Note: the PDK is modified. The flow below ran on ASAP7 with modified .lib files, in which the cells' delays, pin capacitances and power were randomly rescaled. The results are therefore not those of the original ASAP7. The other PDK files (.lef, .gds, wire RC) are unchanged.

`src/rtl/dff_reg_arbiter_if.sv`:
```
// Request/grant/acknowledge bundle between bus-side requesters and the
// shared flip-flop register arbiter. Requesters use the master modport,
// the arbiter uses the slave modport.
interface dff_reg_arbiter_if #(
   parameter int WIDTH = 8,
   parameter int NREQ  = 4
);
   logic [NREQ-1:0]       REQ;
   logic [2*NREQ-1:0]     OP;
   logic [NREQ*WIDTH-1:0] DIN;
   logic [NREQ-1:0]       GNT;
   logic                  ACK;
   logic [WIDTH-1:0]      Q;
   logic [WIDTH-1:0]      QF;
   logic                  BUSY;

   modport master (output REQ, OP, DIN, input GNT, ACK, Q, QF, BUSY);
   modport slave  (input REQ, OP, DIN, output GNT, ACK, Q, QF, BUSY);
endinterface

```
`src/rtl/dff_reg_arbiter.sv`:
```
// Arbiter and sequencer for a shared WIDTH-bit preset/clear register.
// Requesters are served one at a time through IDLE -> GRANT -> DONE; the
// granted operation (LOAD/PRESET/CLEAR/READ) is applied on the GRANT->DONE
// edge. Default build arbitrates round-robin from a rotating pointer;
// defining DFFARB_FIXED_PRIO_EN switches to fixed lowest-index priority
// and removes the pointer.
module dff_reg_arbiter #(
   parameter int WIDTH = 8,
   parameter int NREQ  = 4
) (
   input logic              CLK,
   input logic              CLR,
   dff_reg_arbiter_if.slave bus
);

   localparam int IW = (NREQ > 1) ? $clog2(NREQ) : 1;

   typedef enum logic [1:0] {
      IDLE  = 2'd0,
      GRANT = 2'd1,
      DONE  = 2'd2
   } state_t;

   typedef enum logic [1:0] {
      OP_LOAD   = 2'b00,
      OP_PRESET = 2'b01,
      OP_CLEAR  = 2'b10,
      OP_READ   = 2'b11
   } op_t;

   state_t            state;
   logic [IW-1:0]     winner;
   logic [NREQ-1:0]   gnt;
   logic              ack;
   logic              busy;
   logic [WIDTH-1:0]  q;
`ifndef DFFARB_FIXED_PRIO_EN
   logic [IW-1:0]     ptr;
`endif

   logic              pick_valid;
   logic [IW-1:0]     pick_idx;
   logic              win_req;
   op_t               win_op;
   logic [WIDTH-1:0]  win_din;

   // Choose the next winner from the live request vector.
   // Candidates are scanned from the farthest to the nearest priority
   // position so the highest-priority set bit is the last one written.
   always_comb begin
      // NOTE: every always_comb output gets a default first; a path that
      // leaves it unassigned would infer a latch.
      pick_valid = 1'b0;
      pick_idx   = '0;
      for (int off = NREQ - 1; off >= 0; off--) begin
`ifdef DFFARB_FIXED_PRIO_EN
         if (bus.REQ[off]) begin
            pick_valid = 1'b1;
            pick_idx   = IW'(off);
         end
`else
         if (bus.REQ[(int'(ptr) + off) % NREQ]) begin
            pick_valid = 1'b1;
            pick_idx   = IW'((int'(ptr) + off) % NREQ);
         end
`endif
      end
   end

   // Fields of the latched winner, used on the GRANT -> DONE edge.
   always_comb begin
      win_req = bus.REQ[winner];
      win_op  = op_t'(bus.OP[2*winner +: 2]);
      win_din = bus.DIN[WIDTH*winner +: WIDTH];
   end

   // Handshake state machine, register bank and all registered outputs.
   // NOTE: sequential state uses non-blocking assignments only, so every
   // register samples the values from before the clock edge.
   always_ff @(posedge CLK or negedge CLR) begin
      if (!CLR) begin
         state  <= IDLE;
         winner <= '0;
         gnt    <= '0;
         ack    <= 1'b0;
         busy   <= 1'b0;
         q      <= '0;
`ifndef DFFARB_FIXED_PRIO_EN
         ptr    <= '0;
`endif
      end else begin
         case (state)
            IDLE: begin
               ack <= 1'b0;
               if (pick_valid) begin
                  state  <= GRANT;
                  winner <= pick_idx;
                  gnt    <= NREQ'(1) << pick_idx;
                  busy   <= 1'b1;
               end
            end
            GRANT: begin
               gnt <= '0;
               if (win_req) begin
                  state <= DONE;
                  ack   <= 1'b1;
                  case (win_op)
                     OP_LOAD:   q <= win_din;
                     OP_PRESET: q <= '1;
                     OP_CLEAR:  q <= '0;
                     default:   q <= q;
                  endcase
`ifndef DFFARB_FIXED_PRIO_EN
                  ptr <= (winner == IW'(NREQ - 1)) ? '0 : winner + 1'b1;
`endif
               end else begin
                  // Requester withdrew: abort without touching Q or PTR.
                  state <= IDLE;
                  busy  <= 1'b0;
               end
            end
            DONE: begin
               state <= IDLE;
               ack   <= 1'b0;
               busy  <= 1'b0;
            end
            default: begin
               state <= IDLE;
               gnt   <= '0;
               ack   <= 1'b0;
               busy  <= 1'b0;
            end
         endcase
      end
   end

   assign bus.GNT  = gnt;
   assign bus.ACK  = ack;
   assign bus.BUSY = busy;
   assign bus.Q    = q;
   assign bus.QF   = ~q;

endmodule

```
`src/flat_wrapper.sv`:
```
// flat-port wrapper written by rule: the top's interface ports become plain ports
module dff_reg_arbiter_flat 
#(
   parameter int WIDTH = 8,
   parameter int NREQ  = 4
)
  (CLK, CLR, bus_REQ, bus_OP, bus_DIN, bus_GNT, bus_ACK, bus_Q, bus_QF, bus_BUSY);
  dff_reg_arbiter_if #(.WIDTH(WIDTH), .NREQ(NREQ)) bus_i ();
  input logic CLK;
  input logic CLR;
  input wire logic [$bits(bus_i.REQ)-1:0] bus_REQ;
  input wire logic [$bits(bus_i.OP)-1:0] bus_OP;
  input wire logic [$bits(bus_i.DIN)-1:0] bus_DIN;
  output wire logic [$bits(bus_i.GNT)-1:0] bus_GNT;
  output wire logic [$bits(bus_i.ACK)-1:0] bus_ACK;
  output wire logic [$bits(bus_i.Q)-1:0] bus_Q;
  output wire logic [$bits(bus_i.QF)-1:0] bus_QF;
  output wire logic [$bits(bus_i.BUSY)-1:0] bus_BUSY;
  assign bus_i.REQ = bus_REQ;
  assign bus_i.OP = bus_OP;
  assign bus_i.DIN = bus_DIN;
  assign bus_GNT = bus_i.GNT;
  assign bus_ACK = bus_i.ACK;
  assign bus_Q = bus_i.Q;
  assign bus_QF = bus_i.QF;
  assign bus_BUSY = bus_i.BUSY;
  dff_reg_arbiter #(.WIDTH(WIDTH), .NREQ(NREQ)) u_core (.CLK(CLK), .CLR(CLR), .bus(bus_i));
endmodule
```
`config.mk`:
```
export PLATFORM = asap7
export DESIGN_NAME = dff_reg_arbiter_flat
export DESIGN_NICKNAME = d
export VERILOG_FILES = /design/src/rtl/dff_reg_arbiter_if.sv /design/src/rtl/dff_reg_arbiter.sv /design/src/flat_wrapper.sv
export SDC_FILE = /design/constraint.sdc
export NUM_CORES = 1
export LEC_CHECK = 0
export BUFFER_PORTS_ARGS = -buffer_cell BUFx4_ASAP7_75t_R
export CORE_MARGIN = 1.5
export CORE_UTILIZATION = 49
export CORNER = WC
export CTS_CLUSTER_SIZE = 40
export DETAILED_ROUTE_END_ITERATION = 16
export PLACE_DENSITY = 0.78
export REMOVE_ABC_BUFFERS = 1
export SETUP_SLACK_MARGIN = 10.0
export SYNTH_ARGS = -nofsm -noshare
export SYNTH_HDL_FRONTEND = slang
export SYNTH_SLANG_ARGS = --single-unit
export TNS_END_PERCENT = 10
export WC_NLDM_LIB_FILES = /design/modified/asap7sc7p5t_AO_RVT_SS_nldm_211120.lib /design/modified/asap7sc7p5t_INVBUF_RVT_SS_nldm_220122.lib /design/modified/asap7sc7p5t_OA_RVT_SS_nldm_211120.lib /design/modified/asap7sc7p5t_SIMPLE_RVT_SS_nldm_211120.lib /design/modified/asap7sc7p5t_SEQ_RVT_SS_nldm_220123.lib
```
`constraint.sdc`:
```
# times in ps, capacitances in fF
create_clock -name CLK -period 740 [get_ports CLK]
set_input_delay 74 -clock CLK [delete_from_list [all_inputs] [get_ports CLK]]
set_output_delay 74 -clock CLK [all_outputs]
set_load 2 [all_outputs]
```
`asap7_excerpts/config.mk`:
```
# From asap7/config.mk (excerpt)
# The design's config.mk overrides what is set with ?=.
export DONT_USE_CELLS          = *x1p*_ASAP7* *xp*_ASAP7*
export DONT_USE_CELLS          += SDF* ICG*
export PLACE_DENSITY ?= 0.60
export MIN_ROUTING_LAYER       ?= M2
export MIN_CLK_ROUTING_LAYER   ?= M4
export MAX_ROUTING_LAYER       ?= M7
```
`asap7_excerpts/tech.lef`:
```
# From asap7/lef/asap7_tech_1x_201209.lef (excerpt)
LAYER M2
  TYPE ROUTING ;
  DIRECTION HORIZONTAL ;
  WIDTH 0.018 ;
  PITCH 0.045 0.036 ;
END M2
LAYER M3
  TYPE ROUTING ;
  DIRECTION VERTICAL ;
  PITCH 0.036 ;
  WIDTH 0.018 ;
END M3
LAYER M4
  TYPE ROUTING ;
  DIRECTION HORIZONTAL ;
  PITCH 0.048 ;
  WIDTH 0.024 ;
END M4
LAYER M5
  TYPE ROUTING ;
  DIRECTION VERTICAL ;
  PITCH 0.048 ;
  WIDTH 0.024 ;
END M5
LAYER M6
  TYPE ROUTING ;
  DIRECTION HORIZONTAL ;
  PITCH 0.064 ;
  WIDTH 0.032 ;
END M6
LAYER M7
  TYPE ROUTING ;
  DIRECTION VERTICAL ;
  PITCH 0.064 ;
  WIDTH 0.032 ;
  TYPE ROUTING ;
  DIRECTION VERTICAL ;
END M7
# From asap7/lef/asap7sc7p5t_28_R_1x_220121a.lef (excerpt)
SITE asap7sc7p5t
  CLASS CORE ;
  SIZE 0.054 BY 0.270 ;
END asap7sc7p5t
```
`asap7_excerpts/setRC.tcl`:
```
# From asap7/setRC.tcl (excerpt)
# Resistance in kohm and capacitance in fF, per um of wire. Final timing uses extracted values instead.
set_layer_rc -layer M2 -resistance 4.62311E-02 -capacitance 1.84542E-01
set_layer_rc -layer M3 -resistance 3.63251E-02 -capacitance 1.53955E-01
set_layer_rc -layer M4 -resistance 2.03083E-02 -capacitance 1.89434E-01
set_layer_rc -layer M5 -resistance 1.93005E-02 -capacitance 1.71593E-01
set_layer_rc -layer M6 -resistance 1.18619E-02 -capacitance 1.76146E-01
set_layer_rc -layer M7 -resistance 1.25311E-02 -capacitance 1.47030E-01
set_wire_rc -signal -resistance 3.23151E-02 -capacitance 1.73323E-01
set_wire_rc -clock -resistance 5.13971E-02 -capacitance 1.44549E-01
```
`asap7_excerpts/modified/cells.lib`:
```
/* modified .lib: these are not the original PDK's values */
/* An excerpt, not the whole library; the values are the modified ones that the flow read. Cells:
   for some kinds of gate, the type with the most instances after synthesis (run 1). Some cells of
   the worst setup path after layout (run 1) are included. Delay tables are given for some arcs of
   that path, cut to the rows and columns near its slews and loads. Where several tables fit an
   arc's edges, the slowest sets its delay; tables that set no delay on this path are left out. The
   other tables are samples, cut to their first index points. Units and nominal conditions, the same
   in each file, are given once. Other cells, attributes and tables are omitted. */
/* /design/modified/asap7sc7p5t_AO_RVT_SS_nldm_211120.lib (modified) */
library (asap7sc7p5t_AO_RVT_SS_nldm_211120) {
  delay_model : table_lookup;
  capacitive_load_unit (1,ff);
  leakage_power_unit : "1pW";
  time_unit : "1ps";
  voltage_unit : "1V";
  nom_voltage : 0.63;
  lu_table_template (delay_template_7x7_x1) {
    variable_1 : input_net_transition;
    variable_2 : total_output_net_capacitance;
  }
  power_lut_template (power_template_7x7_x1) {
    variable_1 : input_transition_time;
    variable_2 : total_output_net_capacitance;
  }
  cell (AO21x1_ASAP7_75t_R) {
    area : 0.08748;
    leakage_power () {
      value : 845.652;
    }
    pin (Y) {
      direction : output;
      function : "(A1 * A2) + (B)";
      max_capacitance : 46.08;
      timing () {
        related_pin : "A2";
        timing_sense : positive_unate;
        timing_type : combinational;
        cell_rise (delay_template_7x7_x1) {
          index_1 ("20, 40, 80");
          index_2 ("2.88, 5.76");
          values ( \
            "78.0016, 110.811", \
            "87.9366, 120.954", \
            "101.72, 135.168" \
          );
        }
      }
      internal_power () {
        related_pin : "B";
        when : "(!A1 * !A2)";
        rise_power (power_template_7x7_x1) {
          index_1 ("5, 10, 20");
          index_2 ("0.72, 1.44, 2.88");
          values ( \
            "0.0850444, 0.0878343, 0.0899664", \
            "0.082581, 0.0854788, 0.0878123", \
            "0.0780516, 0.0806156, 0.0835189" \
          );
        }
      }
    }
    pin (A1) {
      direction : input;
      capacitance : 0.535086;
      rise_capacitance : 0.535086;
      fall_capacitance : 0.527342;
    }
    pin (A2) {
      direction : input;
      capacitance : 0.549382;
      rise_capacitance : 0.549135;
      fall_capacitance : 0.549382;
    }
    pin (B) {
      direction : input;
      capacitance : 0.550307;
      rise_capacitance : 0.546355;
      fall_capacitance : 0.550307;
    }
  }
}
/* /design/modified/asap7sc7p5t_INVBUF_RVT_SS_nldm_220122.lib (modified) */
library (asap7sc7p5t_INVBUF_RVT_SS_nldm_211120) {
  lu_table_template (delay_template_7x7_x1) {
    variable_1 : input_net_transition;
    variable_2 : total_output_net_capacitance;
  }
  cell (BUFx2_ASAP7_75t_R) {
    area : 0.0729;
    leakage_power () {
      value : 999.527;
    }
    pin (Y) {
      direction : output;
      function : "A";
      max_capacitance : 92.16;
    }
    pin (A) {
      direction : input;
      capacitance : 0.48624;
      rise_capacitance : 0.48624;
      fall_capacitance : 0.48612;
    }
  }
  cell (BUFx6f_ASAP7_75t_R) {
    area : 0.1458;
    pin (Y) {
      direction : output;
      function : "A";
      max_capacitance : 184.32;
      timing () {
        related_pin : "A";
        timing_sense : positive_unate;
        timing_type : combinational;
        cell_fall (delay_template_7x7_x1) {
          index_1 ("40, 80");
          index_2 ("11.52, 23.04");
          values ( \
            "75.1165, 91.8485", \
            "93.1315, 110.249" \
          );
        }
      }
    }
    pin (A) {
      direction : input;
      capacitance : 1.07447;
      rise_capacitance : 1.07447;
      fall_capacitance : 1.0733;
    }
  }
  cell (INVx1_ASAP7_75t_R) {
    area : 0.04374;
    leakage_power () {
      value : 473.796;
    }
    pin (Y) {
      direction : output;
      function : "!A";
      max_capacitance : 46.08;
      timing () {
        related_pin : "A";
        timing_sense : negative_unate;
        timing_type : combinational;
        cell_rise (delay_template_7x7_x1) {
          index_1 ("5, 10, 20");
          index_2 ("0.72, 1.44");
          values ( \
            "13.1156, 19.3028", \
            "15.4513, 21.6811", \
            "20.0772, 26.438" \
          );
        }
      }
    }
    pin (A) {
      direction : input;
      capacitance : 0.4688;
      rise_capacitance : 0.4688;
      fall_capacitance : 0.468271;
    }
  }
}
/* /design/modified/asap7sc7p5t_OA_RVT_SS_nldm_211120.lib (modified) */
library (asap7sc7p5t_OA_RVT_SS_nldm_211120) {
  lu_table_template (delay_template_7x7_x1) {
    variable_1 : input_net_transition;
    variable_2 : total_output_net_capacitance;
  }
  cell (OA211x2_ASAP7_75t_R) {
    area : 0.11664;
    leakage_power () {
      value : 2087.59;
    }
    pin (Y) {
      direction : output;
      function : "(A1 * B * C) + (A2 * B * C)";
      max_capacitance : 92.16;
    }
    pin (A1) {
      direction : input;
      capacitance : 0.466094;
      rise_capacitance : 0.463556;
      fall_capacitance : 0.466094;
    }
    pin (A2) {
      direction : input;
      capacitance : 0.495845;
      rise_capacitance : 0.495845;
      fall_capacitance : 0.495382;
    }
    pin (B) {
      direction : input;
      capacitance : 0.37589;
      rise_capacitance : 0.37589;
      fall_capacitance : 0.370733;
    }
    pin (C) {
      direction : input;
      capacitance : 0.386411;
      rise_capacitance : 0.386411;
      fall_capacitance : 0.379317;
    }
  }
  cell (OA22x2_ASAP7_75t_R) {
    area : 0.1458;
    pin (Y) {
      direction : output;
      function : "(A1 * B1) + (A1 * B2) + (A2 * B1) + (A2 * B2)";
      max_capacitance : 92.16;
      timing () {
        related_pin : "A2";
        timing_sense : positive_unate;
        timing_type : combinational;
        when : "(!A1 * B1 * !B2)";
        cell_rise (delay_template_7x7_x1) {
          index_1 ("40, 80");
          index_2 ("1.44, 2.88");
          values ( \
            "60.4543, 68.6533", \
            "75.1895, 83.622" \
          );
        }
      }
    }
    pin (A1) {
      direction : input;
      capacitance : 0.520674;
      rise_capacitance : 0.516426;
      fall_capacitance : 0.520674;
    }
    pin (A2) {
      direction : input;
      capacitance : 0.559969;
      rise_capacitance : 0.559901;
      fall_capacitance : 0.559969;
    }
    pin (B1) {
      direction : input;
      capacitance : 0.474573;
      rise_capacitance : 0.474573;
      fall_capacitance : 0.47417;
    }
    pin (B2) {
      direction : input;
      capacitance : 0.52874;
      rise_capacitance : 0.52874;
      fall_capacitance : 0.523385;
    }
  }
  cell (OAI21x1_ASAP7_75t_R) {
    area : 0.11664;
    pin (Y) {
      direction : output;
      function : "(!A1 * !A2) + (!B)";
      max_capacitance : 46.08;
      timing () {
        related_pin : "B";
        timing_sense : negative_unate;
        timing_type : combinational;
        when : "(!A1 * A2)";
        cell_rise (delay_template_7x7_x1) {
          index_1 ("20, 40");
          index_2 ("0.72, 1.44");
          values ( \
            "18.7716, 23.0209", \
            "24.7792, 30.7138" \
          );
        }
      }
    }
    pin (A1) {
      direction : input;
      capacitance : 1.05909;
      rise_capacitance : 1.05909;
      fall_capacitance : 1.04903;
    }
    pin (A2) {
      direction : input;
      capacitance : 0.900598;
      rise_capacitance : 0.900598;
      fall_capacitance : 0.898674;
    }
    pin (B) {
      direction : input;
      capacitance : 1.20259;
      rise_capacitance : 1.20164;
      fall_capacitance : 1.20259;
    }
  }
}
/* /design/modified/asap7sc7p5t_SIMPLE_RVT_SS_nldm_211120.lib (modified) */
library (asap7sc7p5t_SIMPLE_RVT_SS_nldm_211120) {
  lu_table_template (delay_template_7x7_x1) {
    variable_1 : input_net_transition;
    variable_2 : total_output_net_capacitance;
  }
  power_lut_template (power_template_7x7_x1) {
    variable_1 : input_transition_time;
    variable_2 : total_output_net_capacitance;
  }
  cell (AND2x2_ASAP7_75t_R) {
    area : 0.08748;
    leakage_power () {
      value : 1129.23;
    }
    pin (Y) {
      direction : output;
      function : "(A * B)";
      max_capacitance : 92.16;
      timing () {
        related_pin : "B";
        timing_sense : positive_unate;
        timing_type : combinational;
        cell_rise (delay_template_7x7_x1) {
          index_1 ("80, 160");
          index_2 ("2.88, 5.76, 11.52");
          values ( \
            "68.8068, 81.7415, 105.8", \
            "85.1929, 97.9081, 122.38" \
          );
        }
      }
      internal_power () {
        related_pin : "B";
        rise_power (power_template_7x7_x1) {
          index_1 ("5, 10");
          index_2 ("1.44, 2.88, 5.76");
          values ( \
            "0.0874742, 0.0912857, 0.0946707", \
            "0.0864045, 0.0899634, 0.093441" \
          );
        }
      }
    }
    pin (A) {
      direction : input;
      capacitance : 0.487771;
      rise_capacitance : 0.487771;
      fall_capacitance : 0.476498;
    }
    pin (B) {
      direction : input;
      capacitance : 0.534523;
      rise_capacitance : 0.533978;
      fall_capacitance : 0.534523;
    }
  }
  cell (NAND2x1_ASAP7_75t_R) {
    area : 0.08748;
    leakage_power () {
      value : 520.149;
    }
    pin (Y) {
      direction : output;
      function : "(!A) + (!B)";
      max_capacitance : 46.08;
      timing () {
        related_pin : "A";
        timing_sense : negative_unate;
        timing_type : combinational;
        cell_rise (delay_template_7x7_x1) {
          index_1 ("5, 10");
          index_2 ("0.72, 1.44, 2.88");
          values ( \
            "25.6635, 33.8011, 49.7333", \
            "28.4825, 36.6899, 52.6883" \
          );
        }
      }
    }
    pin (A) {
      direction : input;
      capacitance : 0.804662;
      rise_capacitance : 0.804662;
      fall_capacitance : 0.776405;
    }
    pin (B) {
      direction : input;
      capacitance : 0.804266;
      rise_capacitance : 0.804186;
      fall_capacitance : 0.804266;
    }
  }
  cell (NOR2x1_ASAP7_75t_R) {
    area : 0.08748;
    leakage_power () {
      value : 811.518;
    }
    pin (Y) {
      direction : output;
      function : "(!A * !B)";
      max_capacitance : 46.08;
      timing () {
        related_pin : "A";
        timing_sense : negative_unate;
        timing_type : combinational;
        cell_rise (delay_template_7x7_x1) {
          index_1 ("5, 10");
          index_2 ("0.72, 1.44");
          values ( \
            "14.9208, 19.8964", \
            "16.6672, 21.6797" \
          );
        }
      }
    }
    pin (A) {
      direction : input;
      capacitance : 0.817978;
      rise_capacitance : 0.79439;
      fall_capacitance : 0.817978;
    }
    pin (B) {
      direction : input;
      capacitance : 0.831419;
      rise_capacitance : 0.831419;
      fall_capacitance : 0.82992;
    }
  }
  cell (OR2x2_ASAP7_75t_R) {
    area : 0.08748;
    leakage_power () {
      value : 1387.4;
    }
    pin (Y) {
      direction : output;
      function : "(A) + (B)";
      max_capacitance : 92.16;
      timing () {
        related_pin : "A";
        timing_sense : positive_unate;
        timing_type : combinational;
        cell_fall (delay_template_7x7_x1) {
          index_1 ("20, 40, 80");
          index_2 ("1.44, 2.88, 5.76");
          values ( \
            "68.5765, 77.6896, 92.6754", \
            "77.0531, 86.1082, 101.179", \
            "90.661, 100.213, 115.538" \
          );
        }
      }
    }
    pin (A) {
      direction : input;
      capacitance : 0.496686;
      rise_capacitance : 0.487875;
      fall_capacitance : 0.496686;
    }
    pin (B) {
      direction : input;
      capacitance : 0.511162;
      rise_capacitance : 0.511162;
      fall_capacitance : 0.510106;
    }
  }
  cell (TIEHIx1_ASAP7_75t_R) {
    area : 0.04374;
    leakage_power () {
      value : 1.07209;
    }
    pin (H) {
      direction : output;
      function : "1";
    }
  }
  cell (XOR2x2_ASAP7_75t_R) {
    area : 0.16038;
    leakage_power () {
      value : 2633.22;
    }
    pin (Y) {
      direction : output;
      function : "(A * !B) + (!A * B)";
      max_capacitance : 92.16;
      timing () {
        related_pin : "A";
        timing_sense : positive_unate;
        timing_type : combinational;
        when : "!B";
        cell_rise (delay_template_7x7_x1) {
          index_1 ("5, 10");
          index_2 ("1.44, 2.88, 5.76");
          values ( \
            "45.0313, 53.3546, 67.6956", \
            "47.0169, 55.3224, 69.6533" \
          );
        }
      }
    }
    pin (A) {
      direction : input;
      capacitance : 0.83031;
      rise_capacitance : 0.767837;
      fall_capacitance : 0.83031;
    }
    pin (B) {
      direction : input;
      capacitance : 0.883133;
      rise_capacitance : 0.883133;
      fall_capacitance : 0.875289;
    }
  }
}
/* /design/modified/asap7sc7p5t_SEQ_RVT_SS_nldm_220123.lib (modified) */
library (asap7sc7p5t_SEQ_RVT_SS_nldm_220123) {
  lu_table_template (delay_template_7x7) {
    variable_1 : input_net_transition;
    variable_2 : total_output_net_capacitance;
  }
  power_lut_template (passive_power_template_7x1) {
    variable_1 : input_transition_time;
  }
  cell (DFFASRHQNx1_ASAP7_75t_R) {
    area : 0.37908;
    leakage_power () {
      value : 2082.28;
    }
    pin (QN) {
      direction : output;
      function : "IQN";
      max_capacitance : 46.08;
      timing () {
        related_pin : "CLK";
        timing_sense : non_unate;
        timing_type : rising_edge;
        cell_fall (delay_template_7x7) {
          index_1 ("40, 80");
          index_2 ("1.44, 2.88");
          values ( \
            "167.5, 190.809", \
            "185.625, 208.936" \
          );
        }
      }
    }
    pin (CLK) {
      direction : input;
      capacitance : 0.360205;
      rise_capacitance : 0.360205;
      fall_capacitance : 0.359719;
      internal_power () {
        when : "(!D * !RESETN * !SETN * !QN)";
        rise_power (passive_power_template_7x1) {
          index_1 ("5, 10, 20");
          values ( \
            "0.133729, 0.132738, 0.13117" \
          );
        }
      }
    }
    pin (D) {
      direction : input;
      capacitance : 0.438083;
      rise_capacitance : 0.438083;
      fall_capacitance : 0.433005;
    }
    pin (RESETN) {
      direction : input;
      capacitance : 0.584341;
      rise_capacitance : 0.584341;
      fall_capacitance : 0.581885;
    }
    pin (SETN) {
      direction : input;
      capacitance : 0.85192;
      rise_capacitance : 0.85192;
      fall_capacitance : 0.851497;
    }
    ff (IQN,IQNN) {
      clear : "!SETN";
      clocked_on : "CLK";
      next_state : "!D";
      preset : "!RESETN";
    }
  }
}
```
# results with the modified .lib
=== Word-level counts from Yosys, hierarchy flattened ===
Index checks and enable logic that the tools add are counted.

* Input port bits: 46
* Register bits after elaboration: 20
* Logic and storage cells: 76

* Add/subtract/negate cells: 4
* Shift-type cells: 3
* $lt $le $gt $ge: 5
* Bitwise logic cells: 5
* Reductions and logical operators: 11
* Equality and inequality tests: 8
* Mux-type cells: 33

{| class="wikitable"
|+ Operators with widths
! kind !! count
|-
| $shiftx 32x6->8 || 1
|-
| $pmux 8 s3 || 1
|-
| $mux 1 || 16
|-
| $mux 2 || 7
|-
| $lt 3x4->1 const B || 3
|-
| $bmux 1 s2 || 5
|-
| $not 8->8 || 1
|-
| $pmux 4 s2 || 1
|-
| $reduce_and 2->1 || 4
|-
| $shiftx 8x4->2 || 1
|-
| $eq 2x2->1 const B || 3
|-
| $lt 2x3->1 const B || 2
|-
| $reduce_or 2->1 || 3
|-
| $add 2x1->2 const B || 2
|-
| $add 2x2->2 const B || 2
|-
| $eq 2x1->1 const B || 2
|-
| $logic_not 2->1 || 2
|-
| $mux 4 || 1
|-
| $ne 2x1->1 const B || 2
|-
| $pmux 2 s2 || 1
|-
| $shl 1x2->4 const A || 1
|-
| $and 1x1->1 const A || 3
|-
| $reduce_and 3->1 || 1
|-
| $reduce_bool 3->1 || 1
|-
| other kinds (3) || 3
|}

=== Depth between registers and ports, before layout ===
Gate-level depths: netlist (run 1).

* Depth after elaboration: 13
* Mapped depth: 7

=== Worst setup path before layout (run 1) ===
Ideal clock, no wire load.

* Path type: register -> register
* Start point: register u_core.winner[1]
* End point: register u_core.q[0] (netlist: u_core.bus.Q[0])
* Library setup time: 59.5 ps
* Path buffers: 2
* Setup slack: 84.7 ps
* Data required time: 680.5 ps
* Clock period less this slack: 655.3 ps
* Data arrival time: 595.8 ps
* Cell stages (with the launch flop): 7
* Cells stage by stage: DFFASRHQNx1 BUFx3 BUFx2 NAND2x1 OA211x2 OAI21x1 OA22x2

* Longest elaborated chain between the ends: 4
* Elaborated cells between the ends (all ways): 10
* Classes of those cells: 2 x eq/ne; 2 x shift; 3 x mux; 3 x reduce/logical

{| class="wikitable"
|+ Ends and longest elaborated chain
! item !! RTL line !! RTL
|-
| from (decl) || dff_reg_arbiter.sv:32 || <nowiki>logic [IW-1:0] winner;</nowiki>
|-
| from (signal assigned) || dff_reg_arbiter.sv:97 || <nowiki>winner <= pick_idx;</nowiki>
|-
| $shiftx 8x4->2 || dff_reg_arbiter.sv:73 || <nowiki>win_op = op_t'(bus.OP[2*winner +: 2]);</nowiki>
|-
| $eq 2x1->1, or another cell as far along || dff_reg_arbiter.sv:107 || <nowiki>case (win_op)</nowiki>
|-
| $reduce_bool 3->1 (no line) || - ||
|-
| $reduce_and 3->1 (no line) || - ||
|-
| to (signal assigned) || dff_reg_arbiter.sv:108 || <nowiki>OP_LOAD: q <= win_din;</nowiki>
|-
| to (signal assigned) || dff_reg_arbiter.sv:111 || <nowiki>default: q <= q;</nowiki>
|-
| to (decl) || dff_reg_arbiter.sv:36 || <nowiki>logic [WIDTH-1:0] q;</nowiki>
|}

Parallel ways exist; a longest one is shown, timed or not. The select of a mux whose other input is x is not followed.
A chain may end at the register's enable or synchronous reset.

=== Worst setup path in the final report (run 1) ===
* Start point: register u_core.winner[1]
* End point: register u_core.q[7] (netlist: u_core.bus.Q[7])

Same word-level chain as after synthesis.

=== The excerpt's cells in the synthesized netlist (run 1) ===
{| class="wikitable"
|+ Instances and area
! library cell !! count !! area of all instances (um^2)
|-
| INVx1 || 26 || 1.137
|-
| AO21x1 || 23 || 2.012
|-
| DFFASRHQNx1 || 20 || 7.582
|-
| AND2x2 || 19 || 1.662
|-
| OA211x2 || 13 || 1.516
|-
| NAND2x1 || 9 || 0.787
|-
| OR2x2 || 9 || 0.787
|-
| OA22x2 || 8 || 1.166
|-
| OAI21x1 || 5 || 0.583
|-
| BUFx2 || 5 || 0.364
|-
| XOR2x2 || 1 || 0.160
|-
| NOR2x1 || 1 || 0.087
|-
| TIEHIx1 || 1 || 0.044
|-
| types not in the excerpt (10) || 22 || 2.843
|-
| total || 162 || 20.733
|}

=== Worst setup path after layout (run 1), arc by arc ===
With extracted wires. A load is pins plus wire; the timer also models wire resistance, so a delay can differ from the table's value at that load.

* Path type: register -> register
* Launch clock arrival: 116.1 ps

{| class="wikitable"
|+ Arc by arc
! library cell !! pins !! transitions !! wire delay to the input (ps) !! input transition (ps) !! load (fF) !! arc delay (ps) !! output arrival (ps)
|-
| DFFASRHQNx1 || CLK -> QN || rise -> fall || 0.0 || 78.7 || 1.69 || 189.1 || 305.2
|-
| BUFx6f || A -> Y || fall -> fall || 0.0 || 78.2 || 15.18 || 97.0 || 402.3
|-
| OR2x2 || A -> Y || fall -> fall || 1.8 || 60.5 || 1.25 || 82.8 || 486.9
|-
| OAI21x1 || B -> Y || fall -> rise || 0.1 || 30.2 || 0.60 || 21.0 || 508.0
|-
| AO21x1 || A2 -> Y || rise -> rise || 0.0 || 42.2 || 4.73 || 109.4 || 617.5
|-
| AND2x2 || B -> Y || rise -> rise || 0.7 || 135.9 || 5.97 || 93.7 || 711.9
|-
| OA22x2 || A2 -> Y || rise -> rise || 0.6 || 67.5 || 0.55 || 65.4 || 777.9
|}

* Data arrival time: 777.9 ps
* Data required time: 825.3 ps
* Setup slack: 47.4 ps

# results with the modified .lib
==> key figures, run 1 <==
Status
  – Outcome: complete, no violations

Timing
  – Slew Limit Fails: 0
  – Slew headroom: 40.91%
  – Fmax: between 1000 and 1500 MHz
  – Layout Skew: 12.23 ps
  – Final WS setup: 47.42 ps
  – RSZ-0062 raised after global routing: false
  – Crit share post-route: 93.59%
  – Worst-Margin Slew: 189.1 ps
  – Final setup violation count: 0
  – Crit path time final: just under 700 ps
  – Hold Vio Cnt, Final: 0

Route
  – Initial DRT Pass Iterations: 3
  – M2 WL: between 150 and 200 um
  – DRC errors left: 0
  – M4 wire length: 36 um
  – Wire per inst: approximately 1.7 um
  – Final wirelength: 506 um
  – Vias per std cell: 5.929
  – Final antenna-violating net count: 0
  – DR vias: 1755
  – DR WL M3: ~260 um
  – DR iter-0 viols: 20

Setup path
  – FF-to-FF setup slack: approximately 47 ps
  – Required time worst endpoint: just over 800 ps
  – Reg2Reg Launch Point: u_core.winner[1]
  – Setup crit start: u_core.winner[1]
  – Setup crit end kind: flip-flop
  – Worst setup SP type: flip-flop
  – CP Data Arrival Time: 778 ps
  – Setup crit end: u_core.bus.Q[7]
  – R2r worst-path depth: 6
  – Crit path kind: flip-flop to flip-flop
  – Worst-path fanout max: 18
  – R2R Path End: u_core.bus.Q[7]

Clocking
  – CTS Root Cell: BUFx2
  – Clk Latency, worst-skew pair: roughly 120 ps
  – CTS sink count: 20
  – Post-CTS setup buffers: 0
  – Max clock buf depth: 2
  – H-tree levels: 1
  – Clock transition time at the flip-flop clock pins of the worst setup and hold paths: ~86 ps
  – Post_cts resized: 0
  – CTS Buf Count: 3
  – Hold_buf cts: 2
  – TritonCTS clock tree: done

Final layout
  – Non-Filler Instances: 296
  – Design area: 29.61 um2
  – ANT cells: 0
  – Fin nets: ~300
  – Syn-to-layout area delta: 42.83%
  – Share of layout cells above drive strength 1: 52.80%
  – Final Util: 73.59%
  – Fill cells: approximately 220

Power
  – Pwr Density: between 5000 and 6000 nW/um2
  – Static leakage: 192.1 nW
  – VDD IR max: 2.197 mV
  – Tot Pwr: 0.1564 mW

Synth
  – Mean Syn Cell Area: 0.1280 um2
  – Post-synth cell types: 23
  – Synth top area share: between 30% and 40%
  – Top-count cell post-synth: INVx1
  – Synth Flop Type: DFFASRHQNx1
  – Flops & latches, synth: 20
  – Netlist Area Pre-Place: 20.73 um2
  – Most instantiated cells after synthesis: INVx1 (26), AO21x1 (23), DFFASRHQNx1 (20)
  – Top post-synthesis cells by area: DFFASRHQNx1 (37%), AO21x1 (9.7%), AND2x2 (8.0%)
  – Async S/R FF share, synth: 100.0%
  – Post-Synthesis Cells: 162
  – Synth warn: 1
  – Seq/Total Area, Yosys: a little over a third
  – Cell taking the most area after synthesis: DFFASRHQNx1

Placement
  – Post-placement cell count: just under 300
  – Post-DP HPWL: 439.5 um
  – Global placer's final weighted congestion: 0.4921
  – DP Area: between 20 and 30 um2
  – Place WS: 58.93 ps
  – Port Buffers: 67

Die
  – Die H: 9.504 um
  – Row Count: 23
  – Io pins: 68
  – Starting density of the core: 51.52%
  – Core Area: 40.24 um2
  – Die area: 90.33 um2
  – Die Span X: 9.504 um

Flow run
  – Max-cap viol count: 0

GRT
  – Pin count of the biggest net entering global routing: 21
  – First-pass GRT wire length: slightly above 800 um
  – Gr ovfl total: 0
  – Gr usage total: between 7 and 8%
  – Vias in the first global route: 1795

Min path
  – Worst Hold Class: input pin to async pin
layout make-up:
class,count,area (um2),share of cell area [%]
multi-input combinational,106,10.85,36.63
clock buffer,3,0.2187,0.7386
tie,20,0.8748,2.954
clock inverter,1,0.07290,0.2462
inverter,27,1.283,4.333
timing repair buffer,73,7.392,24.96
sequential,20,7.582,25.60
tap,46,1.341,4.530
worst max-delay path, stage by stage (launching register included):
cell	delay, ps
DFFASRHQNx1	189
BUFx6f	97
OR2x2	83
OAI21x1	21
AO21x1	109
AND2x2	94
OA22x2	65
where the power goes:
part | switching (mW) | leakage [nW] | internal [mW]
Sequential | 0.00898 | 24.0 | 0.0271
Combinational | 0.0617 | 166 | 0.0491
Clock | 0.00707 | 2.21 | 0.00226
Total | 0.0777 | 192 | 0.0785
per-layer routing:
| metal | global-route usage [%] | part of all wire (%) | vias up |
|---|---|---|---|
| M7 | 0 | 0 | - |
| M6 | 0 | 0 | 0 |
| M5 | 3.499 | 8.3 | 0 |
| M4 | 2.555 | 7.1 | 50 |
| M3 | 15.89 | 52 | 107 |
| M2 | 12.70 | 32 | 898 |
| M1 | - | - | 700 |
logic make-up after synthesis:
group	Yosys count	synth area share [%]
buf+inv	35	10.90
xor+xnor	1	0.7736
compound gates	61	32.91
flops	20	36.57
simple gates	44	18.64
other cells	1	0.2110
worst min-delay path by stage:
| stage | startpoint | end | slack, ps | cells after the start |
|---|---|---|---|---|
| final | CLR | u_core.bus.Q[5] | 42 | 3 |
| after global routing | CLR | u_core.bus.Q[5] | 44 | 3 |
| after CTS | CLR | u_core.bus.Q[5] | 46 | 3 |
| after detailed placement | CLR | u_core.bus.Q[5] | 97 | 1 |
| after global placement | CLR | u_core.bus.Q[5] | 97 | 1 |
| after floorplan | CLR | u_core.bus.ACK | 28 | 0 |
per-stage QoR:
stage	hold WS (ps)	setup TNS [ps]
after floorplan	27.67	-904.3
after global placement	96.96	0
after detailed placement	97.44	0
after CTS	46.37	0
after global routing	44.00	0
final	41.72	0
sequential cells by signal (all words and copies together), names as in the netlist:
| signal | flops |
|---|---|
| u_core.bus.BUSY | 1 |
| u_core.bus.Q | 8 |
| u_core.bus.GNT | 4 |
| u_core.ptr | 2 |
| u_core.winner | 2 |
| u_core.bus.ACK | 1 |
| u_core.state | 2 |
placed cells by master, fill, tap and decap left out:
cell type	synthesis	layout
INVx8	1	1
AO21x1	23	23
TIEHIx1	1	20
OA21x2	4	4
OAI22x1	5	5
BUFx2	5	5
INVx1	26	26
OR3x1	4	4
AOI211x1	1	1
OAI21x1	5	5
OA22x2	8	8
OA211x2	13	13
BUFx6f	0	1
NAND2x1	9	9
BUFx3	1	3
OR2x2	9	9
AND2x2	19	19
DFFASRHQNx1	20	20
NOR2x1	1	1
INVx3	0	1
AOI21x1	2	2
XOR2x2	1	1
BUFx4	0	67
OR4x1	1	1
AND3x1	1	1
Power figures use the tool's default switching activity.
==> inputs of run 2 (changes only) <==
Settings changed: CORE_ASPECT_RATIO from default to 2, CTS_BUF_LIST from default to BUFx4_ASAP7_75t_R BUFx8_ASAP7_75t_R BUFx16f_ASAP7_75t_R.
# results with the modified .lib
==> key figures, run 2 (synthesis results as in run 1) <==
Power
  – Tot Pwr: 0.1575 mW (+0.68%)
  – Comb pwr share: 69.6% (-1.3 points)
  – Static leakage: 193.5 nW (+0.74%)
  – Psw: 0.07606 mW (-2.1%)
  – Power Internal: 0.08123 mW (+3.5%)
  – VDD IR max: 2.022 mV (-8.0%)
  – Clock share of power: 7.4% (+1.4 points)
  – Seq pwr share: 23.0% (about the same)
  – Sw Ratio: 48.30% (-1.4 points)
  – Pwr Density: 5198 nW/um2 (-1.6%)

Placement
  – Port Buffers: 67 (unchanged)
  – DP Area: 29.67 um2 (+1.7%)
  – Post-placement cell count: 309 (+6.6%)
  – Post-DP HPWL: 450.4 um (+2.5%)
  – Global placer's final weighted congestion: 0.5074 (+3.1%)
  – Place WS: 45.86 ps (-13.07 ps)

Clocking
  – TritonCTS clock tree: done
  – H-tree levels: 1 (unchanged)
  – Clock transition time at the flip-flop clock pins of the worst setup and hold paths: 50 ps (-36 ps)
  – CTS Root Cell: BUFx4
  – CTS sink count: 20 (unchanged)
  – Post_cts resized: 0 (unchanged)
  – Clk Latency, worst-skew pair: 126 ps (+7 ps)
  – Hold_buf cts: 2 (unchanged)
  – CTS Buf Count: 3 (unchanged)
  – Post-CTS setup buffers: 0 (unchanged)
  – Max clock buf depth: 2 (unchanged)

Timing
  – Final setup violation count: 0 (unchanged)
  – Slew Limit Fails: 0 (unchanged)
  – Fmax: 1438 MHz (-0.42%)
  – Crit share post-route: 93.99% (+0.40 points)
  – Hold Vio Cnt, Final: 0 (unchanged)
  – Slew headroom: 40.36% (-0.55 points)
  – Setup TNS: 0 ps (unchanged)
  – Final WS setup: 44.49 ps (-2.926 ps)
  – RSZ-0062 raised after global routing: false
  – Crit path time final: 695.5 ps (+2.926 ps)
  – Layout Skew: 5.851 ps (-6.380 ps)
  – Worst-Margin Slew: 190.9 ps (+1.770 ps)

Final layout
  – Share of layout cells above drive strength 1: 52.61% (-0.19 points)
  – ANT cells: 0 (unchanged)
  – Fin nets: 296 (-0.34%)
  – Commonest non-fill, non-tap cells in the layout: BUFx4 (70), INVx1 (26), AO21x1 (23)
  – Largest register FFs: 8 (unchanged)
  – Leading cell type in the layout, fill and taps excluded: BUFx4
  – Syn-to-layout area delta: 46.13%
  – Non-Filler Instances: 315 (+6.4%)
  – Design area: 30.30 um2 (+2.3%)

Route
  – Final wirelength: 498 um (-1.6%)
  – DR iter-0 viols: 36 (+80%)
  – DR vias: 1685 (-4.0%)
  – Initial DRT Pass Iterations: 3 (unchanged)
  – DRC errors left: 0 (unchanged)
  – Wire per inst: 1.581 um (-7.5%)
  – Vias per std cell: 5.349 (-9.8%)
  – Final antenna-violating net count: 0 (unchanged)

GRT
  – Vias in the first global route: 1861 (+3.7%)
  – Pin count of the biggest net entering global routing: 30 (+43%)
  – Gr usage total: 6.701% (-0.44 points)
  – First-pass GRT wire length: 816 um (-1.1%)
  – Gr ovfl total: 0 (unchanged)

Setup path
  – Crit path cell chain: BUFx6f > OR2x2 > OAI21x1 > AO21x1 > AND2x2 > OA22x2
  – Worst setup SP type: flip-flop
  – Crit path kind: flip-flop to flip-flop
  – CP Data Arrival Time: 784 ps (+6 ps)
  – Max stage delay cell, worst path: DFFASRHQNx1
  – Worst-path fanout max: 29 (+11)
  – Crit path max-delay family: compound AO/OA/AOI/OAI gates
  – Required time worst endpoint: 829 ps (+3 ps)
  – Max incr delay on CP: 168 ps (-21 ps)
  – CP bufs+invs: 1 (unchanged)
  – Setup crit end kind: flip-flop

Die
  – Core Area: 40.42 um2 (+0.43%)
  – Io pins: 68 (unchanged)
  – Die H: 12.20 um (+28%)
  – Starting density of the core: 51.30% (-0.22 points)
  – Die area: 92.69 um2 (+2.6%)
  – Die Span X: 7.599 um (-20%)
  – Row Count: 33 (+43%)

Flow run
  – Max-cap viol count: 0 (unchanged)

Status
  – Outcome: complete, no violations

Min path
  – Worst Hold Class: input pin to async pin
==> run 2: cell count changes in the layout (fill, tap and decap cells not counted) <==
cell	change
BUFx2	-3
BUFx4	+3
BUFx3	-1
BUFx8	+1
INVx3	-1
==> run 2: path summary, 6_finish.rpt <==
kind / endpoint / from / slack (ps) / cells after the start
worst max-delay path: u_core.bus.Q[5] / u_core.winner[1] / 44 / 6
worst min-delay path: u_core.ptr[1] / CLR / 45 / 3
worst max register to register: u_core.bus.Q[5] / u_core.winner[1] / 44 / 6
worst min register to register: u_core.bus.GNT[0] / u_core.bus.GNT[0] / 136 / 1
max in group asynchronous: u_core.winner[1] / CLR / 633 / 3
min in group CLK: u_core.state[1] / bus_REQ[3] / 66 / 3
==> run 2: final cells by class <==
cell class / count / area (um2)
multi-input combinational: 106 / 10.85
fill: 235 / 10.12
sequential: 20 / 7.582
timing repair buffer: 72 / 7.305
tap: 66 / 1.925
inverter: 27 / 1.283
tie: 20 / 0.8748
clock buffer: 4 / 0.4811
==> run 2: through the flow <==
step	hold slack, ps	utilization, %
floorplan	27.67	-
detailed placement	96.43	73.41
finish	44.90	74.96
CTS	45.82	74.96
global route	49.51	74.96
global placement	96.89	73.41
==> run 2: power by group through the flow <==
stage | logic, mW | clock network (mW) | registers (mW)
2_1_floorplan | 0.0725 | 0 | 0.0446
3_3_place_gp | 0.109 | 0 | 0.0364
3_5_place_dp | 0.111 | 0 | 0.0368
4_1_cts | 0.111 | 0.0118 | 0.0363
5_1_grt | 0.117 | 0.0126 | 0.0372
6_report | 0.110 | 0.0117 | 0.0362
==> run 2: per-layer routing <==
layer  part of all wire [%]  vias to the layer above  track usage (%)  wire length, um
M1                        -                      698                -                -
M2                       29                      861            10.71              146
M3                       54                       97            15.71              270
M4                       10                       29            2.832               50
M5                      6.0                        0            3.008               30
M6                        0                        0                0                0
M7                        0                        -                0                0
==> run 2: worst reg2reg max path, delay by kind of cell, from the launching register on <==
| family | cells | stage delay (ps) |
|---|---|---|
| flops | 1 | 168 |
| compound gates | 3 | 200 |
| simple gates | 2 | 191 |
| buf+inv | 1 | 100 |
==> inputs of run 3 (changes only) <==
Settings changed: CORE_UTILIZATION 49 to 53, PLACE_DENSITY 0.78 to 0.84.
Clock period 740 ps to 880 ps, I/O delays scaled along.
# results with the modified .lib
==> key figures, run 3 (synthesis results as in run 1) <==
Status
  – Outcome: complete, no violations

Final layout
  – Fin nets: 296 (unchanged)
  – Share of layout cells above drive strength 1: 52.61% (unchanged)
  – ANT cells: 0 (unchanged)
  – Commonest non-fill, non-tap cells in the layout: BUFx4 (70), INVx1 (26), AO21x1 (23)
  – Largest register FFs: 8 (unchanged)
  – Multi-input gate area: 10.85 um2 (unchanged)
  – Fill cells: 208 (-11%)
  – Design area: 30.18 um2 (-0.38%)
  – Syn-to-layout area delta: 45.57%
  – Register area: 7.582 um2 (unchanged)
  – Non-Filler Instances: 313 (-0.63%)
  – Final Util: 79.86% (+4.9 points)
  – Leading cell type in the layout, fill and taps excluded: BUFx4

Timing
  – Worst-Margin Slew: 188.7 ps (-2.195 ps)
  – Final WS setup: 149.6 ps (+105.1 ps)
  – Fmax: 1369 MHz (-4.8%)
  – Slew headroom: 41.04% (+0.69 points)
  – Crit path time final: 730.4 ps (+34.89 ps)
  – Crit share post-route: 83.00% (-11 points)
  – Hold Vio Cnt, Final: 0 (unchanged)
  – Setup TNS: 0 ps (unchanged)
  – Hold WS: 62.26 ps (+17.36 ps)
  – RSZ-0062 raised after global routing: false
  – Final setup violation count: 0 (unchanged)
  – Slew Limit Fails: 0 (unchanged)
  – Layout Skew: 6.144 ps (+0.2934 ps)

Min path
  – Worst Hold Class: input pin to async pin

GRT
  – Gr usage total: 7.235% (+0.53 points)
  – First-pass GRT wire length: 835 um (+2.3%)
  – Vias in the first global route: 1836 (-1.3%)
  – Pin count of the biggest net entering global routing: 21 (-30%)
  – Gr ovfl total: 0 (unchanged)

Power
  – VDD IR max: 1.785 mV (-12%)
  – Psw: 0.06494 mW (-15%)
  – Power Internal: 0.06804 mW (-16%)
  – Seq pwr share: 23.3% (+0.3 points)
  – Tot Pwr: 0.1332 mW (-15%)
  – Comb pwr share: 69.3% (-0.3 points)
  – Static leakage: 192.7 nW (-0.44%)
  – Sw Ratio: 48.77% (+0.47 points)
  – Pwr Density: 4412 nW/um2 (-15%)
  – Clock share of power: 7.4% (about the same)

Die
  – Io pins: 68 (unchanged)
  – Die H: 11.84 um (-2.9%)
  – Core Area: 37.79 um2 (-6.5%)
  – Die area: 87.91 um2 (-5.2%)
  – Starting density of the core: 54.86% (+3.6 points)
  – Row Count: 32 (-3.0%)
  – Die Span X: 7.422 um (-2.3%)

Clocking
  – TritonCTS clock tree: done
  – CTS sink count: 20 (unchanged)
  – H-tree levels: 1 (unchanged)
  – CTS Buf Count: 3 (unchanged)
  – CTS Root Cell: BUFx4
  – Clock transition time at the flip-flop clock pins of the worst setup and hold paths: 50 ps (about the same)
  – Clk Latency, worst-skew pair: 127 ps (about the same)
  – Max clock buf depth: 2 (unchanged)

Setup path
  – Crit path cell chain: BUFx3 > OR2x2 > OAI21x1 > AO21x1 > AND2x2 > OA22x2
  – CP Data Arrival Time: 819 ps (+34 ps)
  – Required time worst endpoint: 968 ps (+139 ps)
  – Worst-path fanout max: 13 (-55%)
  – Reg2Reg Launch Point: u_core.winner[1]
  – Setup crit end kind: flip-flop
  – Crit path max-delay family: flip-flops
  – Max incr delay on CP: 209 ps (+41 ps)
  – Setup crit start: u_core.winner[1]
  – Crit path kind: flip-flop to flip-flop
  – Max stage delay cell, worst path: DFFASRHQNx1
  – Worst setup SP type: flip-flop
  – CP bufs+invs: 1 (unchanged)

Placement
  – Port Buffers: 67 (unchanged)
  – Post-placement cell count: 307 (-0.65%)
  – Place WS: 153.8 ps (+107.9 ps)
  – DP Area: 29.55 um2 (-0.39%)
  – Post-DP HPWL: 470.3 um (+4.4%)
  – Global placer's final weighted congestion: 0.5136 (+1.2%)

Route
  – M2 WL: 147 um (+0.68%)
  – Initial DRT Pass Iterations: 2 (-1)
  – Uppermost layer routed: M5
  – DR vias: 1725 (+2.4%)
  – DRC errors left: 0 (unchanged)
  – Vias per std cell: 5.511 (+3.0%)
  – Final antenna-violating net count: 0 (unchanged)
  – DR iter-0 viols: 50 (+39%)
  – Wire per inst: 1.626 um (+2.9%)
  – M4 wire length: 61 um (+22%)
  – DR WL M3: 273 um (+1.1%)
  – Final wirelength: 509 um (+2.2%)

Flow run
  – Max-cap viol count: 0 (unchanged)
==> run 3: path summary, 6_finish.rpt <==
| path | end | slack [ps] | depth (start not counted) |
|---|---|---|---|
| max in group asynchronous | u_core.bus.Q[7] | 756 | 3 |
| hold reg to reg | u_core.bus.GNT[0] | 138 | 1 |
| setup / recovery | u_core.bus.Q[1] | 150 | 6 |
| setup reg to reg | u_core.bus.Q[1] | 150 | 6 |
| hold / removal | u_core.ptr[1] | 62 | 3 |
| min in group CLK | u_core.state[1] | 75 | 3 |
==> run 3: routing by layer <==
metal	track usage (%)	vias up
M2	11.76	881
M3	17.18	123
M7	0	-
M4	3.199	23
M6	0	0
M1	-	698
M5	2.709	0
==> run 3: worst min-delay path, stage by stage <==
cell   delay (ps)
BUFx2          33
BUFx4          57
BUFx2         111
==> run 3: layout make-up <==
type	count	share of cell area (%)
repair buffers	72	24.01
tie cells	20	2.899
flip-flops and latches	20	25.12
clock buffers	4	1.594
inverters	27	4.251
multi-input cells	106	35.94
well taps	64	6.184
==> run 3: what timing repair did <==
action                                  in CTS  in global routing
hold buffers                                 2                  0
setup buffers                                0                  0
resized for setup                            0                  0
hold endpoints to repair                    20                  0
endpoints found under the setup margin       0                  0
==> run 3: power by group through the flow <==
stage | Combinational (mW) | Clock [mW] | Sequential (mW)
after global routing | 0.0980 | 0.0105 | 0.0320
after detailed placement | 0.0929 | 0 | 0.0315
after global placement | 0.0909 | 0 | 0.0310
after floorplan | 0.0610 | 0 | 0.0375
final | 0.0923 | 0.00984 | 0.0311
after CTS | 0.0932 | 0.00983 | 0.0311
